`src/rtl/calc_pkg.sv`:
```
// Shared calculator definitions: entry FSM states, status LED encodings and
// the operator codes the ALU decodes from op_code.
package calc_pkg;

    typedef enum logic [1:0] {
        ST_IDLE  = 2'd0,
        ST_GOT_A = 2'd1,
        ST_DONE  = 2'd2
    } state_t;

    localparam logic [2:0] LED_IDLE  = 3'b001;
    localparam logic [2:0] LED_GOT_A = 3'b010;
    localparam logic [2:0] LED_DONE  = 3'b100;

    localparam logic [1:0] OP_ADD = 2'd0;
    localparam logic [1:0] OP_SUB = 2'd1;
    localparam logic [1:0] OP_AND = 2'd2;
    localparam logic [1:0] OP_OR  = 2'd3;

    function automatic logic [2:0] led_of(input state_t s);
        logic [2:0] l;
        l = LED_IDLE;
        case (s)
            ST_IDLE:  l = LED_IDLE;
            ST_GOT_A: l = LED_GOT_A;
            ST_DONE:  l = LED_DONE;
            default:  l = LED_IDLE;
        endcase
        return l;
    endfunction

endpackage

```
`src/rtl/key_debounce.sv`:
```
// Key debouncer: two-flop synchroniser, saturating stability counter and a
// one-cycle press pulse on the rising edge of the debounced level.
module key_debounce #(
    parameter int DEB_CYCLES = 16
) (
    input  logic clk,
    input  logic rst,
    input  logic key_raw,
    output logic level,
    output logic press
);

    localparam int CW = $clog2(DEB_CYCLES + 1);
    localparam logic [CW-1:0] DEB_MAX = CW'(DEB_CYCLES);

    logic          sync1;
    logic          sync2;
    logic [CW-1:0] count;
    logic          level_q;

    always_ff @(posedge clk) begin
        if (rst) begin
            sync1   <= 1'b0;
            sync2   <= 1'b0;
            count   <= '0;
            level_q <= 1'b0;
        end else begin
            sync1   <= key_raw;
            sync2   <= sync1;
            level_q <= level;
            // Any low sample restarts the stability window.
            if (!sync2)
                count <= '0;
            else if (count != DEB_MAX)
                count <= count + 1'b1;
        end
    end

    assign level = (count == DEB_MAX);
    assign press = level & ~level_q;

endmodule

```
`src/rtl/calc_operand_entry.sv`:
```
// Calculator operand/operator entry: captures A, then B plus operator, and
// offers the complete set to the ALU over a valid/ready handshake.
module calc_operand_entry
    import calc_pkg::*;
#(
    parameter int WIDTH      = 4,
    parameter int OP_W       = 2,
    parameter int DEB_CYCLES = 16
) (
    input  logic             clk,
    input  logic             rst,
    input  logic [WIDTH-1:0] in_number,
    input  logic [OP_W-1:0]  op_sel,
    input  logic             k_enter,
    input  logic             k_clear,
    input  logic             out_ready,
    output logic             out_valid,
    output logic [WIDTH-1:0] operand_a,
    output logic [WIDTH-1:0] operand_b,
    output logic [OP_W-1:0]  op_code,
    output logic [WIDTH-1:0] disp_data,
    output logic [2:0]       led
);

    state_t state;
    state_t state_next;
    logic   enter_p;
    logic   clear_p;
    logic   enter_level;
    logic   clear_level;
    logic   unused_levels;

    key_debounce #(.DEB_CYCLES(DEB_CYCLES)) u_enter_deb (
        .clk     (clk),
        .rst     (rst),
        .key_raw (k_enter),
        .level   (enter_level),
        .press   (enter_p)
    );

    key_debounce #(.DEB_CYCLES(DEB_CYCLES)) u_clear_deb (
        .clk     (clk),
        .rst     (rst),
        .key_raw (k_clear),
        .level   (clear_level),
        .press   (clear_p)
    );

    assign unused_levels = enter_level ^ clear_level;

    // Clear overrides everything, including an accepting handshake in DONE.
    always_comb begin
        state_next = state;
        if (clear_p) begin
            state_next = ST_IDLE;
        end else begin
            case (state)
                ST_IDLE:  if (enter_p)   state_next = ST_GOT_A;
                ST_GOT_A: if (enter_p)   state_next = ST_DONE;
                ST_DONE:  if (out_ready) state_next = ST_IDLE;
                default:                 state_next = ST_IDLE;
            endcase
        end
    end

    // valid and led follow the next state so they stay registered yet in step.
    always_ff @(posedge clk) begin
        if (rst) begin
            state     <= ST_IDLE;
            operand_a <= '0;
            operand_b <= '0;
            op_code   <= '0;
            out_valid <= 1'b0;
            led       <= LED_IDLE;
        end else begin
            state     <= state_next;
            out_valid <= (state_next == ST_DONE);
            led       <= led_of(state_next);
            if (clear_p) begin
                operand_a <= '0;
                operand_b <= '0;
                op_code   <= '0;
            end else if (state == ST_IDLE && enter_p) begin
                operand_a <= in_number;
            end else if (state == ST_GOT_A && enter_p) begin
                operand_b <= in_number;
                op_code   <= op_sel;
            end
        end
    end

    assign disp_data = (state == ST_DONE) ? operand_b : in_number;

endmodule
```
`config.mk`:
```
export PLATFORM = asap7
export DESIGN_NAME = calc_operand_entry
export DESIGN_NICKNAME = d
export VERILOG_FILES = /design/src/rtl/calc_pkg.sv /design/src/rtl/key_debounce.sv /design/src/rtl/calc_operand_entry.sv
export SDC_FILE = /design/constraint.sdc
export NUM_CORES = 1
export LEC_CHECK = 0
export BUFFER_PORTS_ARGS = -buffer_cell BUFx2_ASAP7_75t_R
export CAP_MARGIN = 5
export CORE_MARGIN = 1.2
export CORE_UTILIZATION = 53
export CORNER = TC
export CTS_BUF_LIST = BUFx16f_ASAP7_75t_R
export DETAILED_ROUTE_END_ITERATION = 12
export GPL_TIMING_DRIVEN = 0
export PLACE_DENSITY_LB_ADDON = 0.2
export SKIP_CTS_REPAIR_TIMING = 1
export SYNTH_ARGS = -nofsm -noshare
export SYNTH_HDL_FRONTEND = slang
export SYNTH_HIERARCHICAL = 1
export SYNTH_MINIMUM_KEEP_SIZE = 0
export SYNTH_SLANG_ARGS = --single-unit
```
`constraint.sdc`:
```
# times in ps, capacitances in fF
create_clock -name clk -period 540 [get_ports clk]
set_input_delay 108 -clock clk [delete_from_list [all_inputs] [get_ports clk]]
set_output_delay 108 -clock clk [all_outputs]
set_load 0.5 [all_outputs]
```
==> load_flow_metrics.sql, run 1 <==
INSERT INTO impl_metrics (metric_group, metric, value, unit) VALUES
('outcome', 'run_status', 'completed', ''),
('die', 'dieHeight', '8.39', 'um'),
('routing', 'detailroute.wirelength.m4', '25', 'um'),
('routing', 'drt_pass1_iterations', '2', ''),
('layout', 'post_route_cells_drive_above_1_share', '41.8', '%'),
('min_path', 'min_to', 'u_clear_deb/sync2', ''),
('global_route', 'grt_pass1_vias', '1192', ''),
('routing', 'post_drt_wl_per_cell', '1.34', 'um'),
('global_route', 'grt_util_all_layers', '5.53', '%'),
('power_and_ir_drop', 'total_power', '0.165', 'mW'),
('placement', 'dpl_wire_length', '218', 'um'),
('synthesis', 'syn-num-nets', '142', ''),
('cts', 'cts_root_buf', 'BUFx16f_ASAP7_75t_R', ''),
('layout', 'multi_input_area', '8.40', 'sq um'),
('routing', 'viasPerCell', '5.56', ''),
('worst_setup_path', 'crit_chain', 'INVx2 -> NAND2x1 -> AO21x1 -> BUFx2', ''),
('timing', 'final_setup_violation_count', '0', ''),
('power_and_ir_drop', 'power.share.switching', '17.8', '%'),
('timing', 'headroom_to_the_max_slew_limit', '76.5', '%'),
('timing', 'worst_hold_slack', '50.8', 'ps'),
('layout', 'area.growth.synth_to_final', '25.8', '%'),
('worst_setup_path', 'critical_path_buf_inv_count', '2', ''),
('synthesis', 'synth-seq-area-share', '47.5', '%'),
('power_and_ir_drop', 'power.share.combinational', '3.0', '%'),
('timing', 'worst_slew_pin_slew', '75.2', 'ps'),
('timing', 'fin_ws', '230', 'ps'),
('cts', 'clock_latency', '39', 'ps'),
('die', 'area_of_the_die', '70.4', 'sq um'),
('flow_run', 'drv.max_cap_violation_count', '0', ''),
('synthesis', 'synth_warnings', '34', ''),
('timing', 'final.setup_skew', '1.67', 'ps'),
('worst_setup_path', 'slowest_stage', 'DFFHQNx1_ASAP7_75t_R', ''),
('worst_setup_path', 'critical_path.endpoint_type', 'output pin', ''),
('worst_setup_path', 'critPathLaunchType', 'flip-flop', ''),
('cts', 'cts.sink_count', '31', ''),
('power_and_ir_drop', 'p_seq_share', '42.2', '%'),
('synthesis', 'synthesis.instances', '131', ''),
('power_and_ir_drop', 'design_internal_power', '0.136', 'mW'),
('global_route', 'pin_count_of_the_biggest_net_entering_global_routing', '11', ''),
('worst_setup_path', 'path_delay_family', 'flip-flops', ''),
('timing', 'report.final.slew_viol_count', '0', ''),
('worst_setup_path', 'r2r_end', 'operand_b[1]', ''),
('synthesis', 'flip_flop_and_latch_count_after_synthesis', '31', ''),
('cts', 'cts_htree_levels', '2', ''),
('worst_setup_path', 'r2r_setup_slack', '285', 'ps'),
('timing', 'timing.final.crit_share', '57.4', '%'),
('timing', 'total_negative_slack', '0', 'ps'),
('routing', 'postRouteAntennaNets', '0', ''),
('power_and_ir_drop', 'leakagePower', '24.6', 'nW'),
('global_route', 'wire_length_of_the_first_global_routing_pass', '486', 'um'),
('timing', 'fmax', '3230', 'MHz'),
('timing', 'fin_crit', '310', 'ps'),
('layout', 'most-common-layout-cells', 'DFFHQNx1_ASAP7_75t_R, BUFx2_ASAP7_75t_R, INVx1_ASAP7_75t_R', ''),
('layout', 'layout_commonest_cell', 'DFFHQNx1_ASAP7_75t_R', ''),
('placement', 'gp_routability_congestion', '0.501', ''),
('power_and_ir_drop', 'power_density', '6910', 'nW/um^2'),
('synthesis', 'syn_avg_cell_area', '0.145', 'sq um'),
('routing', 'wl_m3', '128', 'um'),
('die', 'fp.dieW', '8.39', 'um'),
('layout', 'register_area', '9.04', 'sq um'),
('placement', 'dp_slack', '265', 'ps'),
('worst_setup_path', 'required', '432', 'ps'),
('cts', 'clock_tree_from_tritoncts', 'done', ''),
('worst_setup_path', 'crit_fanout', '6', ''),
('cts', 'clkSlewWorstSetupHoldPaths', '9', 'ps'),
('cts', 'cts_buffer_depth', '2', ''),
('power_and_ir_drop', 'clock_power_share', '54.9', '%'),
('layout', 'fillCellCount', '163', ''),
('synthesis', 'post_synth_instance_area', '19.0', 'sq um'),
('placement', 'port-buffer-count', '28', ''),
('die', 'rows', '21', '');
[Yosys cell counts (all sizes together)]
master	number	area share [%]
OA211	10	6.1
AOI21	2	1.2
OAI21	3	1.8
AND5	2	3.1
AND2	11	5.7
NAND3	1	0.84
OR3	3	1.4
XNOR2	2	1.8
AND3	8	3.8
OR4	2	1.1
AO21	11	5.1
AOI211	2	1.8
XOR2	2	1.7
NAND2	10	4.9
DFFHQN	31	47
BUF	4	3.7
NOR2	7	3.2
OR2	1	0.46
INV	19	4.7
[power by group through the flow]
stage	sequential (mW)	clock (mW)	combinational, mW
final	0.0698	0.0908	0.00492
after global routing	0.0697	0.0940	0.00525
after CTS	0.0698	0.0915	0.00499
after detailed placement	0.0711	0	0.00497
after global placement	0.0711	0	0.00489
after floorplan	0.0711	0	0.00243
[worst max-delay path by stage]
stage,startpoint,to,slack [ps],cells after the start
final,state[1],disp_data[3],230,4
after global routing,state[1],disp_data[0],219,4
after CTS,state[1],disp_data[3],229,4
after detailed placement,in_number[3],disp_data[3],265,3
after global placement,in_number[1],disp_data[1],266,3
after floorplan,u_enter_deb/count[1],op_code[0],296,5
[worst register-to-register path: stages, from the launching register on]
cell                  delay (ps)
DFFHQNx1_ASAP7_75t_R          68
AND5x2_ASAP7_75t_R            50
AND2x2_ASAP7_75t_R            32
AND2x2_ASAP7_75t_R            37
NAND2x2_ASAP7_75t_R           23
OA211x2_ASAP7_75t_R           38
[cells by family (layout without fill, tap and decap cells)]
group | Yosys count | after routing | synth area share, %
compound gates | 28 | 28 | 16.2
buf+inv | 23 | 57 | 8.42
flops | 31 | 31 | 47.5
simple gates | 45 | 45 | 24.4
xor+xnor | 4 | 4 | 3.52
[metal layers]
layer,share of wire [%],global-route usage [%],vias up
M7,0,0,-
M6,0,0,0
M5,4.0,2.55,0
M4,9.0,3.22,16
M3,46,10.5,46
M2,40,11.1,591
M1,-,-,497
[final cells by class]
cell class                 instances  area share (%)
tap                               42            5.11
buffer                             4            2.92
sequential                        31            37.7
clock buffer                       5            6.70
multi-input combinational         77            35.1
timing repair buffer              28            8.52
inverter                          19            3.77
clock inverter                     1           0.183
[through the flow]
step	std cells	instance area (sq um)
floorplan	131	19.0
global placement	201	22.3
detailed placement	201	22.3
CTS	207	24.0
global route	207	24.0
finish	207	24.0
[registers in the layout, summed over array words and instances, names as in the netlist]
| register | count |
|---|---|
| u_enter_deb/sync2 | 1 |
| u_enter_deb/level_q | 1 |
| u_clear_deb/count | 5 |
| u_enter_deb/sync1 | 1 |
| u_clear_deb/sync2 | 1 |
| u_clear_deb/level_q | 1 |
| operand_a | 4 |
| state | 2 |
| operand_b | 4 |
| u_clear_deb/sync1 | 1 |
| op_code | 2 |
| led | 3 |
| u_enter_deb/count | 5 |
(Power assumes the default switching activity.)
==> run 2: changes to the inputs <==
--- a/config.mk
+++ b/config.mk
@@ -5,10 +5,11 @@
 export SDC_FILE = /design/constraint.sdc
 export NUM_CORES = 1
 export LEC_CHECK = 0
+export ABC_AREA = 1
 export BUFFER_PORTS_ARGS = -buffer_cell BUFx2_ASAP7_75t_R
 export CAP_MARGIN = 5
 export CORE_MARGIN = 1.2
-export CORE_UTILIZATION = 53
+export CORE_UTILIZATION = 50
 export CORNER = TC
 export CTS_BUF_LIST = BUFx16f_ASAP7_75t_R
 export DETAILED_ROUTE_END_ITERATION = 12
==> constraint.sdc (replaced) <==
# times in ps, capacitances in fF
create_clock -name clk -period 280 [get_ports clk]
set_input_delay 56 -clock clk [delete_from_list [all_inputs] [get_ports clk]]
set_output_delay 56 -clock clk [all_outputs]
set_load 0.5 [all_outputs]
==> run 2 against run 1 <==
Compared with the run above:
- sequential share of layout area shrank 2.9 points
- synthesized cell count grew 17%
- combinational power grew 110%
- clock skew grew 0.54 ps
- power grew 98%
- global-route usage shrank 0.21 points
- final cell count grew 14%
- critical path type unchanged
- sequential power grew 93%
- non-clock buffer count shrank 1
- hold slack lost 13 ps
- via count grew 5.2%
==> load_flow_metrics.sql, run 2 <==
INSERT INTO impl_metrics (metric_group, metric, value, unit) VALUES
('cts', 'cts_root_buf', 'BUFx16f_ASAP7_75t_R', ''),
('timing', 'finalHoldViolCount', '0', ''),
('min_path', 'holdCritPathClass', 'in2reg', ''),
('worst_setup_path', 'r2r_setup_slack', '18', 'ps'),
('cts', 'cts.sink_count', '31', ''),
('global_route', 'pin_count_of_the_biggest_net_entering_global_routing', '11', ''),
('worst_setup_path', 'critical_path.endpoint_type', 'output pin', ''),
('power_and_ir_drop', 'leakagePower', '24.9', 'nW'),
('timing', 'fmax', '3720', 'MHz'),
('global_route', 'm3_usage', '10.3', '%'),
('timing', 'final_setup_violation_count', '0', ''),
('routing', 'drt_pass1_iterations', '2', ''),
('layout', 'multi_input_area', '9.83', 'sq um'),
('power_and_ir_drop', 'power.net_switching', '0.0635', 'mW'),
('synthesis', 'syn_avg_cell_area', '0.135', 'sq um'),
('synthesis', 'ranking_of_synthesized_cells_by_instance_count', 'DFFHQNx1_ASAP7_75t_R, INVx1_ASAP7_75t_R, NOR2x1_ASAP7_75t_R', ''),
('power_and_ir_drop', 'p_seq_share', '41.1', '%'),
('worst_setup_path', 'required', '224', 'ps'),
('power_and_ir_drop', 'design_internal_power', '0.264', 'mW'),
('cts', 'clock_latency', '39', 'ps'),
('timing', 'timing.final.crit_share', '96.1', '%'),
('cts', 'clkSlewWorstSetupHoldPaths', '9', 'ps'),
('timing', 'headroom_to_the_max_slew_limit', '72.1', '%'),
('die', 'rows', '23', ''),
('worst_setup_path', 'critPathArrivalTime', '213', 'ps'),
('synthesis', 'flip_flop_and_latch_count_after_synthesis', '31', ''),
('worst_setup_path', 'r2r_depth', '6', ''),
('layout', 'diodes', '0', ''),
('die', 'placeableCoreArea', '39.6', 'sq um'),
('routing', 'detailedRoute.firstIterationViolations', '2', ''),
('timing', 'fin_ws', '10.9', 'ps'),
('flow_run', 'drv.max_cap_violation_count', '0', ''),
('global_route', 'grt_util_all_layers', '5.32', '%'),
('global_route', 'grt.m4_usage', '2.70', '%'),
('routing', 'remaining_drcs', '0', ''),
('power_and_ir_drop', 'clock_power_share', '55.7', '%'),
('layout', 'most-common-layout-cells', 'INVx1_ASAP7_75t_R, DFFHQNx1_ASAP7_75t_R, BUFx2_ASAP7_75t_R', ''),
('synthesis', 'synth_top_cell_area_share', '43.7', '%'),
('worst_setup_path', 'crit_fanout', '8', ''),
('routing', 'final_routed_wirelength_across_all_metal_layers', '302', 'um'),
('timing', 'worst_slew_pin_slew', '89.2', 'ps'),
('synthesis', 'cell_taking_the_most_area_after_synthesis', 'DFFHQNx1_ASAP7_75t_R', ''),
('global_route', 'grt_most_used_layer', 'M2', ''),
('timing', 'grt_setup_unrepaired', 'no', ''),
('timing', 'final.setup_skew', '2.21', 'ps'),
('global_route', 'grt_use_m2', '10.4', '%'),
('synthesis', 'syn-num-nets', '164', ''),
('worst_setup_path', 'timing_worst_setup_path_type', 'reg2out', ''),
('synthesis', 'synth_async_sr_flop_share', '0', '%'),
('synthesis', 'synth-seq-area-share', '43.7', '%'),
('power_and_ir_drop', 'power_density', '12600', 'nW/um^2'),
('cts', 'cts_htree_levels', '2', ''),
('layout', 'finish.net_count', '201', ''),
('layout', 'post_route_cells_drive_above_1_share', '35.1', '%'),
('die', 'fp.dieW', '8.83', 'um'),
('placement', 'dp_slack', '17.4', 'ps'),
('global_route', 'wire_length_of_the_first_global_routing_pass', '510', 'um'),
('placement', 'gp_routability_congestion', '0.505', ''),
('timing', 'report.final.slew_viol_count', '0', ''),
('layout', 'area.growth.synth_to_final', '25.9', '%'),
('routing', 'post_drt_wl_per_cell', '1.27', 'um'),
('placement', 'dpl_wire_length', '237', 'um'),
('worst_setup_path', 'cp-endpoint', 'disp_data[2]', ''),
('synthesis', 'synth_flop_cell', 'DFFHQNx1_ASAP7_75t_R', ''),
('power_and_ir_drop', 'power.share.combinational', '3.2', '%'),
('layout', 'fillCellCount', '207', ''),
('power_and_ir_drop', 'vdd.ir_drop.worst', '0.00431', 'V'),
('timing', 'fin_crit', '269', 'ps'),
('power_and_ir_drop', 'power.share.switching', '19.4', '%'),
('worst_setup_path', 'critPathLaunchType', 'flip-flop', ''),
('layout', 'largest_registers', 'u_clear_deb/count x5, u_enter_deb/count x5', ''),
('synthesis', 'post_synth_main_area_contributors', 'DFFHQNx1_ASAP7_75t_R, NOR2x1_ASAP7_75t_R, INVx1_ASAP7_75t_R', ''),
('worst_setup_path', 'r2r_end', 'operand_a[2]', ''),
('routing', 'viasPerCell', '5.11', ''),
('die', 'initial_cell_density_of_the_core', '52.3', '%'),
('global_route', 'globalRoute.totalOverflow', '0', ''),
('synthesis', 'post_synth_num_cell_types', '20', ''),
('die', 'dieHeight', '8.83', 'um'),
('die', 'io_pins', '29', ''),
('synthesis', 'synth_warnings', '34', ''),
('layout', 'register_area', '9.07', 'sq um'),
('layout', 'fin_util', '65.8', '%'),
('routing', 'vias', '1210', ''),
('outcome', 'run_status', 'completed', ''),
('placement', 'port-buffer-count', '28', ''),
('cts', 'cts_buffer_depth', '2', ''),
('cts', 'cts_made_buffers', '5', ''),
('worst_setup_path', 'regToRegStartpoint', 'u_enter_deb/count[2]', ''),
('layout', 'layout_commonest_cell', 'INVx1_ASAP7_75t_R', ''),
('routing', 'postRouteAntennaNets', '0', ''),
('global_route', 'grt_pass1_vias', '1220', ''),
('worst_setup_path', 'worstSetupStartpoint', 'state[0]', ''),
('synthesis', 'post_synth_instance_area', '20.7', 'sq um'),
('die', 'area_of_the_die', '78.0', 'sq um'),
('cts', 'clock_tree_from_tritoncts', 'done', ''),
('synthesis', 'cell_with_the_most_instances_after_synthesis', 'DFFHQNx1_ASAP7_75t_R', ''),
('synthesis', 'synthesis.instances', '153', '');
run 2: cell count changes after synthesis, sizes merged, moves of 4 or more:
| cell | delta |
|---|---|
| NAND3 | +6 |
| NOR3 | +4 |
| AOI21 | +5 |
| OAI21 | +4 |
| AND3 | -4 |
| NOR2 | +21 |
| INV | +14 |
| OA211 | -10 |
run 2: worst min-delay path by stage:
| stage | from | endpoint | slack [ps] | depth (start not counted) |
|---|---|---|---|---|
| finish | k_clear | u_clear_deb/sync1 | 38 | 2 |
| global route | k_clear | u_clear_deb/sync1 | 37 | 2 |
| CTS | k_clear | u_clear_deb/sync1 | 37 | 2 |
| detailed placement | u_enter_deb/sync1 | u_enter_deb/sync2 | 49 | 1 |
| global placement | u_enter_deb/sync1 | u_enter_deb/sync2 | 49 | 1 |
| floorplan | u_clear_deb/sync1 | u_clear_deb/sync2 | 48 | 1 |
run 2: per-stage QoR:
step,hold WS [ps],cell area [sq um],std cells,power (mW),setup TNS [ps]
6_report,38.2,26.0,237,0.327,0
5_1_grt,37.5,26.0,237,0.335,0
4_1_cts,37.5,25.8,235,0.329,-10.6
3_5_place_dp,49.4,24.1,227,0.148,0
3_3_place_gp,49.1,24.1,227,0.148,0
2_1_floorplan,47.7,20.7,153,0.143,0
run 2: final cells by class:
| class | count | area share [%] |
|---|---|---|
| multi-input combinational | 88 | 37.7 |
| sequential | 31 | 34.8 |
| timing repair buffer | 30 | 8.51 |
| clock buffer | 5 | 6.16 |
| inverter | 33 | 5.99 |
| tap | 46 | 5.15 |
| buffer | 1 | 1.01 |
| clock inverter | 3 | 0.616 |
run 2: cell families after synthesis:
logic type / Yosys count / share of synthesized area [%]
AO/OA/AOI/OAI: 26 / 13.0
XOR/XNOR: 2 / 1.55
buffers and inverters: 34 / 8.81
flip-flops: 31 / 43.7
AND/OR/NAND/NOR: 60 / 33.0
run 2: worst max-delay path: stages, from the launching register on:
cell and delay, ps:
DFFHQNx2_ASAP7_75t_R 79, NAND2x2_ASAP7_75t_R 36, NOR2x1_ASAP7_75t_R 16, AO21x1_ASAP7_75t_R 23, BUFx2_ASAP7_75t_R 18
run 2: power by group through the flow:
stage               Combinational [mW]  Clock (mW)  Sequential, mW
global placement                0.0105           0           0.137
detailed placement              0.0107           0           0.137
global route                    0.0112       0.189           0.135
finish                          0.0105       0.182           0.135
floorplan                      0.00525           0           0.137
CTS                             0.0107       0.184           0.135
run 2: layer usage:
metal | routed length [um] | up-vias
M3 | 142 | 46
M6 | 0 | 0
M7 | 0 | -
M4 | 17 | 18
M2 | 127 | 610
M5 | 15 | 0
M1 | - | 536
==> run 3: changes to the inputs <==
--- a/config.mk
+++ b/config.mk
@@ -8,7 +8,8 @@
 export ABC_AREA = 1
 export BUFFER_PORTS_ARGS = -buffer_cell BUFx2_ASAP7_75t_R
 export CAP_MARGIN = 5
-export CORE_MARGIN = 1.2
+export CORE_ASPECT_RATIO = 1.4
+export CORE_MARGIN = 1
 export CORE_UTILIZATION = 50
 export CORNER = TC
 export CTS_BUF_LIST = BUFx16f_ASAP7_75t_R
==> run 3 against run 2 <==
Compared with the run above:
- critical path depth increased by 1
- count of clock-buffer cells in the layout stayed put
- maximum frequency is 1.1% lower
- power decreased by 0.60%
- final cell count up 2.1%
==> load_flow_metrics.sql, run 3 (synthesized netlist as in run 2, its figures left out) <==
INSERT INTO impl_metrics (metric_group, metric, value, unit) VALUES
('die', 'rows', '27', ''),
('min_path', 'holdCritPathClass', 'in2reg', ''),
('layout', 'most-common-layout-cells', 'INVx1_ASAP7_75t_R, DFFHQNx1_ASAP7_75t_R, BUFx2_ASAP7_75t_R', ''),
('timing', 'total_negative_slack', '0', 'ps'),
('global_route', 'grt_util_all_layers', '5.91', '%'),
('layout', 'register_area', '9.07', 'sq um'),
('worst_setup_path', 'required', '224', 'ps'),
('layout', 'area.growth.synth_to_final', '25.9', '%'),
('layout', 'diodes', '0', ''),
('placement', 'port-buffer-count', '28', ''),
('timing', 'finalHoldViolCount', '0', ''),
('worst_setup_path', 'r2r_setup_slack', '22', 'ps'),
('worst_setup_path', 'critical_path.endpoint_type', 'output pin', ''),
('timing', 'headroom_to_the_max_slew_limit', '72.7', '%'),
('min_path', 'min_to', 'u_clear_deb/sync1', ''),
('global_route', 'wire_length_of_the_first_global_routing_pass', '531', 'um'),
('cts', 'cts.sink_count', '31', ''),
('layout', 'fin_util', '66.2', '%'),
('worst_setup_path', 'crit_chain', 'INVx2 -> NAND2x2 -> NOR2x1 -> AO21x1 -> BUFx2', ''),
('cts', 'cts_buffer_depth', '2', ''),
('placement', 'dp_slack', '17.8', 'ps'),
('routing', 'final_routed_wirelength_across_all_metal_layers', '303', 'um'),
('routing', 'viasPerCell', '4.86', ''),
('global_route', 'grt_pass1_vias', '1290', ''),
('cts', 'cts_htree_levels', '2', ''),
('cts', 'cts_root_buf', 'BUFx16f_ASAP7_75t_R', ''),
('routing', 'postRouteAntennaNets', '0', ''),
('cts', 'cts_made_buffers', '5', ''),
('min_path', 'worst_hold_startpoint', 'k_clear', ''),
('worst_setup_path', 'critPathArrivalTime', '216', 'ps'),
('layout', 'post_route_cells_drive_above_1_share', '34.6', '%'),
('global_route', 'globalRoute.totalOverflow', '0', ''),
('routing', 'vias', '1176', ''),
('min_path', 'worstHoldPathCells', '2', ''),
('power_and_ir_drop', 'total_power', '0.325', 'mW'),
('die', 'fp.dieW', '7.44', 'um'),
('layout', 'multi_input_area', '9.83', 'sq um'),
('timing', 'fin_crit', '272', 'ps'),
('power_and_ir_drop', 'power_density', '12500', 'nW/um^2'),
('routing', 'remaining_drcs', '0', ''),
('routing', 'detailedRoute.firstIterationViolations', '19', ''),
('cts', 'clock_latency', '39', 'ps'),
('timing', 'timing.final.crit_share', '97.2', '%'),
('power_and_ir_drop', 'leakagePower', '24.4', 'nW'),
('routing', 'post_drt_wl_per_cell', '1.25', 'um'),
('die', 'area_of_the_die', '71.5', 'sq um'),
('timing', 'grt_setup_unrepaired', 'no', ''),
('timing', 'fin_ws', '7.89', 'ps'),
('timing', 'worst_slew_pin_slew', '87.2', 'ps'),
('die', 'dieHeight', '9.61', 'um'),
('placement', 'dpl_wire_length', '244', 'um'),
('worst_setup_path', 'regToRegStartpoint', 'u_clear_deb/count[2]', ''),
('worst_setup_path', 'r2r_end', 'operand_b[1]', ''),
('die', 'initial_cell_density_of_the_core', '52.6', '%'),
('worst_setup_path', 'slowest_stage', 'DFFHQNx2_ASAP7_75t_R', ''),
('outcome', 'run_status', 'completed', ''),
('cts', 'clkSlewWorstSetupHoldPaths', '9', 'ps'),
('timing', 'final_setup_violation_count', '0', ''),
('worst_setup_path', 'critPathLaunchType', 'flip-flop', ''),
('die', 'io_pins', '29', ''),
('layout', 'largest_registers', 'u_clear_deb/count x5, u_enter_deb/count x5', ''),
('flow_run', 'drv.max_cap_violation_count', '0', ''),
('timing', 'final.setup_skew', '1.84', 'ps'),
('global_route', 'pin_count_of_the_biggest_net_entering_global_routing', '11', ''),
('worst_setup_path', 'crit_fanout', '8', ''),
('timing', 'fmax', '3670', 'MHz'),
('routing', 'drt_pass1_iterations', '2', ''),
('layout', 'fillCellCount', '212', ''),
('cts', 'clock_tree_from_tritoncts', 'done', ''),
('layout', 'finish.net_count', '199', ''),
('worst_setup_path', 'critical_path.max_stage_delay', '69', 'ps'),
('die', 'placeableCoreArea', '39.4', 'sq um'),
('timing', 'report.final.slew_viol_count', '0', ''),
('placement', 'gp_routability_congestion', '0.492', ''),
('power_and_ir_drop', 'vdd.ir_drop.worst', '0.00775', 'V'),
('worst_setup_path', 'r2r_depth', '7', ''),
('placement', 'placed_cells', '235', ''),
('layout', 'layoutNonFillerInstCount', '242', ''),
('worst_setup_path', 'timing_worst_setup_path_type', 'reg2out', '');
## run 3: changes by cell type in the layout (fill, tap and decap cells not counted), sizes merged
cell | previous run | this run
BUF | 36 | 34
INV | 36 | 35
## run 3: worst max path at each step
| stage | from | to | slack [ps] | depth (start not counted) |
|---|---|---|---|---|
| 2_1_floorplan | u_enter_deb/count[2] | operand_a[0] | 32 | 6 |
| 3_3_place_gp | u_clear_deb/count[2] | op_code[1] | 21 | 7 |
| 3_5_place_dp | u_clear_deb/count[2] | op_code[1] | 18 | 7 |
| 4_1_cts | state[1] | disp_data[0] | -3 | 5 |
| 5_1_grt | state[1] | disp_data[3] | 2 | 5 |
| 6_report | state[1] | disp_data[0] | 8 | 5 |
## run 3: layout make-up
class | count | area share [%]
Buffer | 1 | 1.01
Clock buffer | 5 | 6.16
Clock inverter | 2 | 0.448
Inverter | 33 | 5.99
Multi-Input combinational cell | 88 | 37.7
Sequential cell | 31 | 34.8
Tap cell | 54 | 6.04
Timing Repair Buffer | 28 | 7.83
## run 3: critical path, delay by kind of cell (launching register included)
kind,cells,cell delay (ps)
AO/OA/AOI/OAI,1,23
flip-flops,1,69
buffers and inverters,2,40
AND/OR/NAND/NOR,2,44
## run 3: metal layers
| metal | routed length [um] | part of all wire, % | up-vias | GRT usage, % |
|---|---|---|---|---|
| M7 | 0 | 0 | - | 0 |
| M1 | - | - | 531 | - |
| M3 | 165 | 54 | 38 | 13.5 |
| M6 | 0 | 0 | 0 | 0 |
| M2 | 108 | 36 | 592 | 10.0 |
| M5 | 12 | 4.0 | 0 | 2.61 |
| M4 | 16 | 5.3 | 15 | 2.48 |
## run 3: metrics by stage
stage,cell area [sq um],hold slack (ps)
4_1_cts,26.0,38.0
3_3_place_gp,24.3,49.3
3_5_place_dp,24.3,49.6
2_1_floorplan,20.7,47.7
6_report,26.1,38.6
5_1_grt,26.1,37.6
## run 3: where the power goes
group	internal [mW]	total, mW	switching (mW)	leakage [nW]
Sequential	0.134	0.135	0.000755	6.91
Combinational	0.00466	0.0108	0.00608	14.9
Clock	0.125	0.180	0.0554	2.66
